<file path="config.mk">
export PLATFORM = asap7
export DESIGN_NAME = arb_req_client
export DESIGN_NICKNAME = d
export VERILOG_FILES = /design/src/rtl/arb_req_client.sv
export SDC_FILE = /design/constraint.sdc
export NUM_CORES = 1
export LEC_CHECK = 0
export ABC_AREA = 1
export BUFFER_PORTS_ARGS = -buffer_cell BUFx3_ASAP7_75t_R
export CAP_MARGIN = 15
export CORE_ASPECT_RATIO = 0.9
export CORE_MARGIN = 1.2
export CORE_UTILIZATION = 30
export CORNER = BC
export CTS_BUF_LIST = BUFx8_ASAP7_75t_R
export DETAILED_ROUTE_END_ITERATION = 8
export HOLD_SLACK_MARGIN = 15.0
export PLACE_DENSITY = 0.48
export SETUP_SLACK_MARGIN = 40.0
export SYNTH_ARGS = -nofsm -noshare
export SYNTH_HDL_FRONTEND = slang
export SYNTH_SLANG_ARGS = --single-unit
</file>
<file path="constraint.sdc">
# times in ps, capacitances in fF
create_clock -name clk -period 530 [get_ports clk]
set_input_delay 132.5 -clock clk [delete_from_list [all_inputs] [get_ports clk]]
set_output_delay 132.5 -clock clk [all_outputs]
set_load 2 [all_outputs]
</file>
<file path="src/rtl/arb_req_client.sv">
// arb_req_client: requester-side agent for a req/grant arbiter.
// Keeps a saturating pending count per channel, requests the arbiter for every
// channel with pending work, and on a legal grant runs a BURST-beat transfer for
// the granted channel followed by IDLE_GAP dead cycles.
// Ports:
//   clk, rst          clock, asynchronous active-high reset
//   push[N]           add one pending transaction per set bit
//   pend_full[N]      channel counter is at its maximum
//   req[N]            request vector to the arbiter (registered)
//   grant[N]          grant vector from the arbiter, expected one-hot
//   busy              transfer or gap in progress
//   xfer_valid/id/beat/last, done   beat stream of the current burst
//   err_grant         pulse after an illegal grant was sampled while idle
module arb_req_client #(
    parameter int unsigned N        = 3,
    parameter int unsigned CNT_W    = 4,
    parameter int unsigned BURST    = 4,
    parameter int unsigned IDLE_GAP = 1,
    localparam int unsigned ID_W    = (N > 1) ? $clog2(N) : 1,
    localparam int unsigned BEAT_W  = (BURST > 1) ? $clog2(BURST) : 1
) (
    input  logic              clk,
    input  logic              rst,
    input  logic [N-1:0]      push,
    output logic [N-1:0]      pend_full,
    output logic [N-1:0]      req,
    input  logic [N-1:0]      grant,
    output logic              busy,
    output logic              xfer_valid,
    output logic [ID_W-1:0]   xfer_id,
    output logic [BEAT_W-1:0] xfer_beat,
    output logic              xfer_last,
    output logic              done,
    output logic              err_grant
);

    localparam int unsigned GAP_W = (IDLE_GAP > 1) ? $clog2(IDLE_GAP) : 1;
    localparam logic [CNT_W-1:0]  CNT_MAX   = '1;
    localparam logic [BEAT_W-1:0] LAST_BEAT = BEAT_W'(BURST - 1);
    localparam logic [GAP_W-1:0]  LAST_GAP  = GAP_W'(IDLE_GAP - 1);

    typedef enum logic [1:0] {
        S_IDLE,
        S_BURST,
        S_GAP
    } state_t;

    state_t             state;
    logic [CNT_W-1:0]   cnt     [N];
    logic [CNT_W-1:0]   cnt_nxt [N];
    logic [N-1:0]       req_nxt;
    logic [GAP_W-1:0]   gap_cnt;
    logic [BEAT_W-1:0]  beat_inc;
    logic [ID_W-1:0]    grant_idx;
    logic               grant_ok;

    // Next pending counts; a push coinciding with the owning channel's last beat
    // is absorbed by that beat's decrement, even when the counter is full.
    always_comb begin
        for (int i = 0; i < N; i++) begin
            cnt_nxt[i] = cnt[i];
            if (push[i] && done && (xfer_id == ID_W'(i))) begin
                cnt_nxt[i] = cnt[i];
            end else if (push[i] && !pend_full[i]) begin
                cnt_nxt[i] = cnt[i] + 1'b1;
            end else if (done && (xfer_id == ID_W'(i)) && (cnt[i] != '0)) begin
                cnt_nxt[i] = cnt[i] - 1'b1;
            end
            req_nxt[i] = (cnt_nxt[i] != '0);
        end
    end

    // Grant decode: legal only if one-hot and covered by the current request.
    always_comb begin
        grant_idx = '0;
        for (int i = 0; i < N; i++) begin
            if (grant[i]) begin
                grant_idx = ID_W'(i);
            end
        end
        grant_ok = $onehot(grant) && ((grant & req) == grant);
    end

    assign beat_inc = BEAT_W'(xfer_beat + 1'b1);

    // Control FSM with counters and all outputs registered.
    always_ff @(posedge clk or posedge rst) begin
        if (rst) begin
            state      <= S_IDLE;
            gap_cnt    <= '0;
            pend_full  <= '0;
            req        <= '0;
            busy       <= 1'b0;
            xfer_valid <= 1'b0;
            xfer_id    <= '0;
            xfer_beat  <= '0;
            xfer_last  <= 1'b0;
            done       <= 1'b0;
            err_grant  <= 1'b0;
            for (int i = 0; i < N; i++) begin
                cnt[i] <= '0;
            end
        end else begin
            for (int i = 0; i < N; i++) begin
                cnt[i]       <= cnt_nxt[i];
                pend_full[i] <= (cnt_nxt[i] == CNT_MAX);
            end
            err_grant <= 1'b0;
            case (state)
                S_IDLE: begin
                    if (grant_ok) begin
                        state      <= S_BURST;
                        busy       <= 1'b1;
                        req        <= '0;
                        xfer_valid <= 1'b1;
                        xfer_id    <= grant_idx;
                        xfer_beat  <= '0;
                        xfer_last  <= (BURST == 1);
                        done       <= (BURST == 1);
                    end else begin
                        req       <= req_nxt;
                        err_grant <= (grant != '0);
                    end
                end
                S_BURST: begin
                    if (xfer_last) begin
                        xfer_valid <= 1'b0;
                        xfer_id    <= '0;
                        xfer_beat  <= '0;
                        xfer_last  <= 1'b0;
                        done       <= 1'b0;
                        if (IDLE_GAP > 0) begin
                            state   <= S_GAP;
                            gap_cnt <= '0;
                        end else begin
                            state <= S_IDLE;
                            busy  <= 1'b0;
                            req   <= req_nxt;
                        end
                    end else begin
                        xfer_beat <= beat_inc;
                        xfer_last <= (beat_inc == LAST_BEAT);
                        done      <= (beat_inc == LAST_BEAT);
                    end
                end
                S_GAP: begin
                    if (gap_cnt == LAST_GAP) begin
                        state <= S_IDLE;
                        busy  <= 1'b0;
                        req   <= req_nxt;
                    end else begin
                        gap_cnt <= gap_cnt + 1'b1;
                    end
                end
                default: begin
                    state <= S_IDLE;
                end
            endcase
        end
    end

endmodule

</file>
==> results of run 1 <==
==> per-stage QoR <==
step                      total power [mW]  worst slack [ps]
after floorplan                      0.507               273
after global placement               0.555               251
after detailed placement             0.553               250
after CTS                            0.603               234
after global routing                 0.623               230
final                                0.596               236
==> cell usage after synthesis (all sizes together), types with 4 or more instances <==
| cell type | number | area, um2 |
|---|---|---|
| AND2 | 7 | 0.612 |
| AND3 | 5 | 0.437 |
| AND4 | 4 | 0.467 |
| AO21 | 8 | 0.700 |
| AOI21 | 12 | 1.40 |
| BUF | 4 | 0.860 |
| DFFASRHQN | 28 | 10.6 |
| INV | 47 | 2.68 |
| NAND2 | 50 | 5.13 |
| NAND3 | 5 | 0.802 |
| NOR2 | 29 | 2.83 |
| OAI21 | 16 | 1.87 |
| XOR2 | 7 | 1.12 |
==> flip-flops by register name, summed over array words and instances (netlist names) <==
name,flops
cnt,12
pend_full,3
req,3
state,2
xfer_beat,2
xfer_id,2
busy,1
done,1
err_grant,1
xfer_valid,1
==> power breakdown <==
| group | internal, mW | total (mW) | switching, mW |
|---|---|---|---|
| clock network | 0.0259 | 0.0494 | 0.0235 |
| logic | 0.151 | 0.359 | 0.207 |
| registers | 0.133 | 0.188 | 0.0546 |
| total | 0.311 | 0.596 | 0.286 |
==> cell type report <==
cell class | count | area (um2)
Multi-Input combinational cell | 156 | 17.3
Inverter | 47 | 2.68
Timing Repair Buffer | 22 | 1.92
Tie cell | 28 | 1.22
Tap cell | 70 | 2.04
Clock buffer | 3 | 0.525
Fill cell | 498 | 65.2
Sequential cell | 28 | 10.6
==> logic make-up after synthesis <==
group	count (synthesis)
buffers and inverters	51
AO/OA/AOI/OAI	42
XOR/XNOR	8
other	1
flip-flops	28
AND/OR/NAND/NOR	106
==> worst register-to-register path, delay by kind of cell, from the launching register on <==
kind          cells  stage delay, ps
buf+inv           1               8
flops             1              93
simple gates      6             123
==> worst paths after layout <==
path | end | slack [ps] | cells past startpoint | from
max reg2reg | pend_full[2] | 293 | 7 | done
min in group asynchronous | cnt[6] | 137 | 2 | rst
min reg2reg | xfer_valid | 39 | 1 | xfer_valid
min | xfer_valid | 39 | 1 | xfer_valid
max in group asynchronous | xfer_beat[1] | 363 | 2 | rst
max | xfer_last | 236 | 2 | done
==> metal layers <==
| layer | vias to the layer above | wire length, um | part of all wire, % |
|---|---|---|---|
| M2 | 1025 | 236 | 46 |
| M3 | 66 | 224 | 44 |
| M1 | 790 | - | - |
| M5 | 0 | 10 | 2.0 |
| M6 | 0 | 0 | 0 |
| M4 | 11 | 39 | 7.6 |
| M7 | - | 0 | 0 |
==> results.txt, run 1 <==
Status - complete, no violations
FFs w/ async S/R, synth - 100%
Synthesized cell area - 31.5 um2
Grt peak-use layer - M2
Die area - 160 um2
Number of inserted diodes - 0
Core area - 102 um2
CTS Buf Count - 3
Dpl cell area - 35.8 um2
Share of layout cells above drive strength 1 - 29.2%
Clk buf depth - 2
Residual DRC - 0
M3 Usage GRT - 6.87%
DR vias/cell - 5.34
Root Driver - BUFx8
Final setup TNS - 0 ps
Clock sink count - 28
Finished Layout Cells - 354
Top Family by Delay on Critical Path - flip-flops
CTS resizes - 0
Sequential share of the synthesized area - 33.7%
Area grow syn2layout - 15.3%
Die width - 13.2 um
Startpoint types - register
Post-Route WL - 510 um
Clock Pin Slew Worst Setup and Hold Paths - 14 ps
Min Hold Slack - 39.5 ps
Synthesized-area fraction occupied by adder cells - 0%
Largest net degree at the start of global routing - 29
Mean Syn Cell Area - 0.133 um2
XOR/XNOR Fraction of Synth Area - 4.12%
Critical path class - register to primary output
Tmin final - 294 ps
Wire length per cell - 1.44 um
Most frequent cells in the layout - NAND2x1, INVx1, DFFASRHQNx1, TIEHIx1, NOR2x1
GR Util M2 - 10.2%
Cell area power density - 16,400 nW/um2
Main combinational cell family by area after synthesis - simple AND/OR/NAND/NOR gates
Max H-tree Level - 1
CP cell instances - INVx11 -> BUFx3
Core Util, Final - 35.8%
Synth warnings - 1
Slew HR - 43.3%
Rows - 35
Initial DRT Pass Iterations - 3
Chip height - 12.1 um
Most common cell after layout, fill and taps aside - NAND2x1
Max-cap viol count - 0
#FFs+latches synth - 28
Final instance area - 36.3 um2
Buffers on Ports - 22
Via count - 1,892
Actual transition at the worst max-transition pin - 181 ps
Vias in the first global route - 1,759
CP peak stage delay - 91 ps
CP max stage cell - DFFASRHQNx1
# hold bufs at CTS - 0
Worst EP arrival - 161 ps
HPWL Detailed - 430 um
Fin. max-slew vios - 0
Max Clk Rate - 3400 MHz
Critical path buffer and inverter count - 2
Peak supply drop - 2.98 mV
First-pass GRT wire length - 843 um
Global route overflow - 0
IO Count - 23
Netlist cell types - 29
Data required time at the worst endpoint - 398 ps
Worst setup EP type - primary output
Number of DRC markers in iteration 0 - 21
Leakage power - 19.0 nW
Synth Instances - 236
Crit-path max FO - 6
Top_reg_cell synth - DFFASRHQNx1
Nets@finish - 294
RD Place Congestion - 0.527
Post-CTS setup buffer count - 0
Starting Density - 31.0%
Final ANT Viol Nets - 0
Final hold violations - 0
M4 Track Usage GR - 1.55%
Worst-Skew Late Latency - 35 ps
Compound-gate portion of the synthesized area - 14.9%
CTS tree - done
Dpl cells - 351
Final setup skew - 1.74 ps
RSZ-0062 raised after global routing - no
Final Setup Violations - 0
Gr usage total - 3.96%
Simple-gate share of the synthesized area - 35.9%
Hold WC Path Type - register to register
Period utilization - 55.5%
(Power assumes the default switching activity.)
==> run 2, diff against run 1 <==
PLACE_DENSITY = 0.5   (was 0.48)
clock period = 260 ps   (was 530 ps; I/O delays follow)
==> run 2 against run 1 <==
Compared with the run above:
- total power is 110% higher
- worst hold slack worse by 0.36 ps
- clock skew is 0.34 ps higher
- sequential share of layout area fell by 0.41 points
- register-to-register slack worse by 240 ps
- clock power up 120%
- cell count rose by 1.7%
- critical path depth increased by 1
- non-clock buffer count up 5
- critical path type unchanged
- largest cell class unchanged
- highest routed layer unchanged
==> results.txt, run 2 (synthesized netlist as in run 1, its figures left out) <==
Core area - 102 um2 (unchanged)
Clock sink count - 28 (unchanged)
CTS resizes - 0 (unchanged)
DR vias/cell - 5.31 (-0.68%)
Number of inserted diodes - 0 (unchanged)
Reg with most FFs - cnt
R2R depth - 9 (+2)
Area grow syn2layout - 16.9%
CTS Buf Count - 3 (unchanged)
Die width - 13.2 um (unchanged)
Rows - 35 (unchanged)
Pre-CTS setup slack - 44.0 ps (-206 ps)
Post-Route WL - 513 um (+0.59%)
Max reg flops - 12 (unchanged)
Max-cap viol count - 0 (unchanged)
Period utilization - 79.1%
Share of layout cells above drive strength 1 - 30.7% (+1.5 points)
Worst-Skew Late Latency - 36 ps (about the same)
Leakage power - 19.6 nW (+3.3%)
Critical path buffer and inverter count - 3 (+1)
RD Place Congestion - 0.510 (-3.3%)
Max Clk Rate - 4860 MHz
Final setup TNS - 0 ps (unchanged)
Clk buf depth - 2 (unchanged)
R2R Setup Slk - 55 ps (-239 ps)
Fillers - 517 (+3.8%)
Critical R2R Capture - pend_full[2]
Largest net degree at the start of global routing - 19 (-34%)
RSZ-0062 raised after global routing - no
Core Util, Final - 36.3% (+0.50 points)
Nets@finish - 299 (+1.7%)
RR Startpoint - xfer_id[0]
M2 wire length - 244 um (+3.4%)
HPWL Detailed - 436 um (+1.3%)
Final hold violations - 0 (unchanged)
Max H-tree Level - 1 (unchanged)
Final WS setup - 54.4 ps (-182 ps)
Status - complete, no violations
Worst setup EP type - primary output
Top Family by Delay on Critical Path - buffers and inverters
Min Hold Slack - 39.1 ps (-0.360 ps)
First-pass GRT wire length - 864 um (+2.5%)
Hold path depth - 1 (unchanged)
Global route overflow - 0 (unchanged)
Final setup skew - 2.08 ps (+0.341 ps)
Chip height - 12.1 um (unchanged)
CP cell instances - BUFx3 -> INVx11 -> BUFx3
Crit-path max FO - 6 (unchanged)
Starting Density - 31.0% (unchanged)
# hold bufs at CTS - 0 (unchanged)
Critical path class - register to primary output
Post-CTS setup buffer count - 0 (unchanged)
Cell area power density - 33,400 nW/um2 (+100%)
CTS tree - done
WL M3 - 229 um (+2.2%)
Worst EP arrival - 141 ps (-21 ps)
Top flop regs - cnt x12, pend_full x3, req x3
Startpoint types - register
Slew HR - 65.4% (+22 points)
IO Count - 23 (unchanged)
Residual DRC - 0 (unchanged)
Tmin final - 206 ps
CP max stage cell - DFFASRHQNx1
Actual transition at the worst max-transition pin - 111 ps (-70.6 ps)
Hold WC Path Type - register to register
M4 wire len - 26 um (-33%)
Buffers on Ports - 22 (unchanged)
Die area - 160 um2 (unchanged)
Gr usage total - 4.04% (+0.087 points)
Final ANT Viol Nets - 0 (unchanged)
CP peak stage delay - 47 ps (-44 ps)
Clock Pin Slew Worst Setup and Hold Paths - 15 ps (about the same)
Via count - 1,911 (+1.0%)
Worst Hold Path EP - xfer_id[0]
Hold wc startpoint - xfer_id[0]
Final Setup Violations - 0 (unchanged)
Wire length per cell - 1.43 um (-1.1%)
Most frequent CP cell - BUFx3
Power Total - 1.23 mW (+110%)
Data required time at the worst endpoint - 195 ps (-203 ps)
Initial DRT Pass Iterations - 2 (-1)
Root Driver - BUFx8
Vias in the first global route - 1,882 (+7.0%)
Number of DRC markers in iteration 0 - 18 (-14%)
Peak supply drop - 8.03 mV (+170%)
Fin. max-slew vios - 0 (unchanged)
Most common cell after layout, fill and taps aside - NAND2x1
Most frequent cells in the layout - NAND2x1, INVx1, DFFASRHQNx1, TIEHIx1, BUFx3
run 2: through the flow:
stage / area (um2) / cells
floorplan: 32.7 / 263
global placement: 36.1 / 355
detailed placement: 36.1 / 355
CTS: 36.7 / 359
global route: 36.8 / 360
finish: 36.8 / 360
run 2: how the worst max path moves through the flow:
stage                     from           end  slack (ps)  cells past startpoint
detailed placement     push[1]        req[1]          44                      9
floorplan              push[1]  pend_full[1]          70                      7
global route        xfer_id[1]        req[1]          46                     11
finish              xfer_id[0]    xfer_id[0]          54                      3
CTS                 xfer_id[1]        req[1]          47                     10
global placement       push[1]        req[1]          43                      9
run 2: per-layer routing:
layer / GRT usage, % / vias to the layer above / share of wire (%)
M7: 0 / - / 0
M4: 1.24 / 17 / 5.1
M6: 0 / 0 / 0
M3: 7.60 / 46 / 45
M1: - / 802 / -
M2: 9.98 / 1046 / 48
M5: 0.887 / 0 / 2.5
run 2: power breakdown:
part           internal [mW]  total, mW  switching (mW)
clock                 0.0547      0.109          0.0541
sequential             0.271      0.350          0.0785
combinational          0.313      0.771           0.459
run 2: layout make-up:
| cell class | count | area, um2 | area share [%] |
|---|---|---|---|
| multi-input combinational | 156 | 17.3 | 47.0 |
| sequential | 28 | 10.6 | 28.8 |
| inverter | 47 | 2.68 | 7.29 |
| timing repair buffer | 27 | 2.36 | 6.42 |
| tap | 70 | 2.04 | 5.54 |
| tie | 28 | 1.22 | 3.33 |
| clock buffer | 3 | 0.525 | 1.43 |
| clock inverter | 1 | 0.0729 | 0.198 |
==> run 3, diff against run 2 <==
clock period = 180 ps   (was 260 ps; I/O delays follow)
==> run 3 against run 2 <==
Compared with the run above:
- the run now ends with setup timing unresolved
- clock skew shrank 0.29 ps
- setup slack worse by 65 ps
- non-clock buffer count up 70
- routed wire length grew 12%
- die area is the same
- critical path depth is 7 higher
- sequential cell count unchanged
- via count grew 16%
- critical path type is now register to register
- critical endpoint is now req[1]
- largest power group unchanged
- highest routed layer unchanged
==> results.txt, run 3 (synthesized netlist as in run 1, its figures left out) <==
RSZ-0062 raised after global routing - yes
R2R Setup Slk - -10 ps (-65 ps)
M4 wire len - 31 um (+19%)
CP peak stage delay - 50 ps (+3 ps)
Slew HR - 76.7% (+11 points)
Final Setup Violations - 9 (+9)
Most frequent cells in the layout - BUFx3, NAND2x1, DFFASRHQNx1, TIEHIx1, INVx1
Critical path depth in cells - 10 (+7)
Number of inserted diodes - 0 (unchanged)
DR vias/cell - 5.16 (-2.8%)
Cell area power density - 49,500 nW/um2 (+48%)
Number of DRC markers in iteration 0 - 10 (-8)
Max H-tree Level - 1 (unchanged)
CTS tree - done
Hold WC Path Type - input pin to register
Final hold violations - 0 (unchanged)
Max reg flops - 12 (unchanged)
Area grow syn2layout - 40.1%
Die width - 13.2 um (unchanged)
Clock sink count - 28 (unchanged)
Final WS setup - -10.5 ps (-64.9 ps)
Starting Density - 31.0% (unchanged)
Reg with most FFs - cnt
Crit-path max FO - 4 (-2)
Vias in the first global route - 2,196 (+17%)
Nets@finish - 369 (+23%)
Final ANT Viol Nets - 0 (unchanged)
CTS Buf Count - 3 (unchanged)
Critical path buffer and inverter count - 1 (-2)
R2R depth - 10 (+1)
M2 wire length - 244 um (unchanged)
Status - finished, violations left
Leakage power - 27.3 nW (+39%)
Top flop regs - cnt x12, pend_full x3, req x3
Clock power frac - 7.1% (-1.8 points)
Gr usage total - 4.63% (+0.58 points)
Core area - 102 um2 (unchanged)
Switching power - 0.945 mW (+60%)
Chip height - 12.1 um (unchanged)
CP max stage cell - DFFASRHQNx1
Startpoint types - register
Root Driver - BUFx8
Combinational group share of total power - 70.3% (+7.6 points)
CP cell instances - BUFx6f -> NOR2x2 -> NAND2x1 -> OAI21x1 -> NAND2x2 -> NAND2x1 -> NAND2x1 -> NAND2x1 -> OAI21x1 -> NAND2x1
Final setup TNS - -58.6 ps (-58.6 ps)
Clk buf depth - 2 (unchanged)
Post-Route WL - 575 um (+12%)
Via count - 2,218 (+16%)
Most common cell after layout, fill and taps aside - BUFx3
Max-cap viol count - 0 (unchanged)
Rows - 35 (unchanged)
Critical path class - register to register
Finished Layout Cells - 430 (+19%)
Actual transition at the worst max-transition pin - 74.4 ps (-36.3 ps)
Tmin final - 190 ps
Net Sw Frac - 43.3% (-4.8 points)
Clock Pin Slew Worst Setup and Hold Paths - 15 ps (about the same)
WL M3 - 288 um (+26%)
Final setup skew - 1.79 ps (-0.289 ps)
Hold path depth - 3 (+2)
Period utilization - 106%
Max Clk Rate - 5250 MHz
Fin. max-slew vios - 0 (unchanged)
First-pass GRT wire length - 1010 um (+16%)
Initial DRT Pass Iterations - 2 (unchanged)
Buffers on Ports - 22 (unchanged)
Internal power - 1.24 mW (+94%)
RD Place Congestion - 0.513 (+0.55%)
Top Family by Delay on Critical Path - simple AND/OR/NAND/NOR gates
Largest net degree at the start of global routing - 29 (+10)
Share of layout cells above drive strength 1 - 45.8% (+15 points)
Violated checks - setup timing
IO Count - 23 (unchanged)
Register share of total power - 22.6% (-5.8 points)
Worst setup EP type - register
Wire length per cell - 1.34 um (-6.2%)
Peak supply drop - 10.6 mV (+32%)
Global route overflow - 0 (unchanged)
Most frequent CP cell - NAND2x1
Data required time at the worst endpoint - 202 ps (+7 ps)
Dpl cells - 404 (+14%)
Residual DRC - 0 (unchanged)
Worst-Skew Late Latency - 36 ps (about the same)
Die area - 160 um2 (unchanged)
HPWL Detailed - 471 um (+8.2%)
Worst EP arrival - 213 ps (+72 ps)
run 3: cell count changes in the layout (fill, tap and decap cells not counted):
cell and delta:
BUFx4f +1, INVx1 -4, BUFx6f +17, INVx2 +4, NOR2x2 +1, NAND2x1 -1, NAND2x2 +1, NOR2x1 -1
BUFx3 +52
run 3: power groups by stage:
stage / logic (mW) / registers [mW] / clock network (mW)
floorplan: 0.995 / 0.498 / 0
global placement: 1.36 / 0.504 / 0
detailed placement: 1.36 / 0.502 / 0
CTS: 1.50 / 0.495 / 0.160
global route: 1.61 / 0.502 / 0.165
finish: 1.54 / 0.493 / 0.156
run 3: area by class of cell:
type,instances,area (um2)
Tap cell,70,2.04
Inverter,47,2.74
Multi-Input combinational cell,156,17.4
Clock buffer,3,0.525
Tie cell,28,1.22
Clock inverter,1,0.0729
Fill cell,542,57.4
Timing Repair Buffer,97,9.51
Sequential cell,28,10.6
run 3: metrics by stage:
stage	power (mW)	area [um2]	hold slack (ps)	setup WS, ps	utilization [%]
2_1_floorplan	1.49	32.7	38.0	-5.41	-
3_3_place_gp	1.87	40.8	39.3	-10.3	40.2
3_5_place_dp	1.86	40.8	39.7	-10.2	40.2
4_1_cts	2.16	43.5	24.1	-10.4	42.8
5_1_grt	2.27	44.1	24.2	-18.3	43.5
6_report	2.18	44.1	24.5	-10.5	43.5
run 3: metal layers:
metal / up-vias / share of wire, % / track usage (%)
M6: 0 / 0 / 0
M7: - / 0 / 0
M3: 57 / 50 / 9.48
M1: 941 / - / -
M4: 13 / 5.4 / 1.58
M5: 0 / 1.7 / 0.557
M2: 1207 / 42 / 10.7
run 3: tightest hold or removal path, stage by stage:
cell,delay [ps]
BUFx3,10
OR4x1,12
OAI21x1,5
run 3: worst paths after layout:
path / start / end
worst max register to register: done / req[1]
worst min register to register: state[0] / busy
worst min-delay path: grant[2] / xfer_id[0]
worst max-delay path: done / req[1]
min in group asynchronous: rst / cnt[5]
max in group asynchronous: rst / cnt[11]
run 3: what timing repair did:
item	in CTS	in global routing
hold buffers	0	0
resized for setup	20	4
setup buffers	16	6
setup endpoints to repair	40	41
pin swaps	11	6
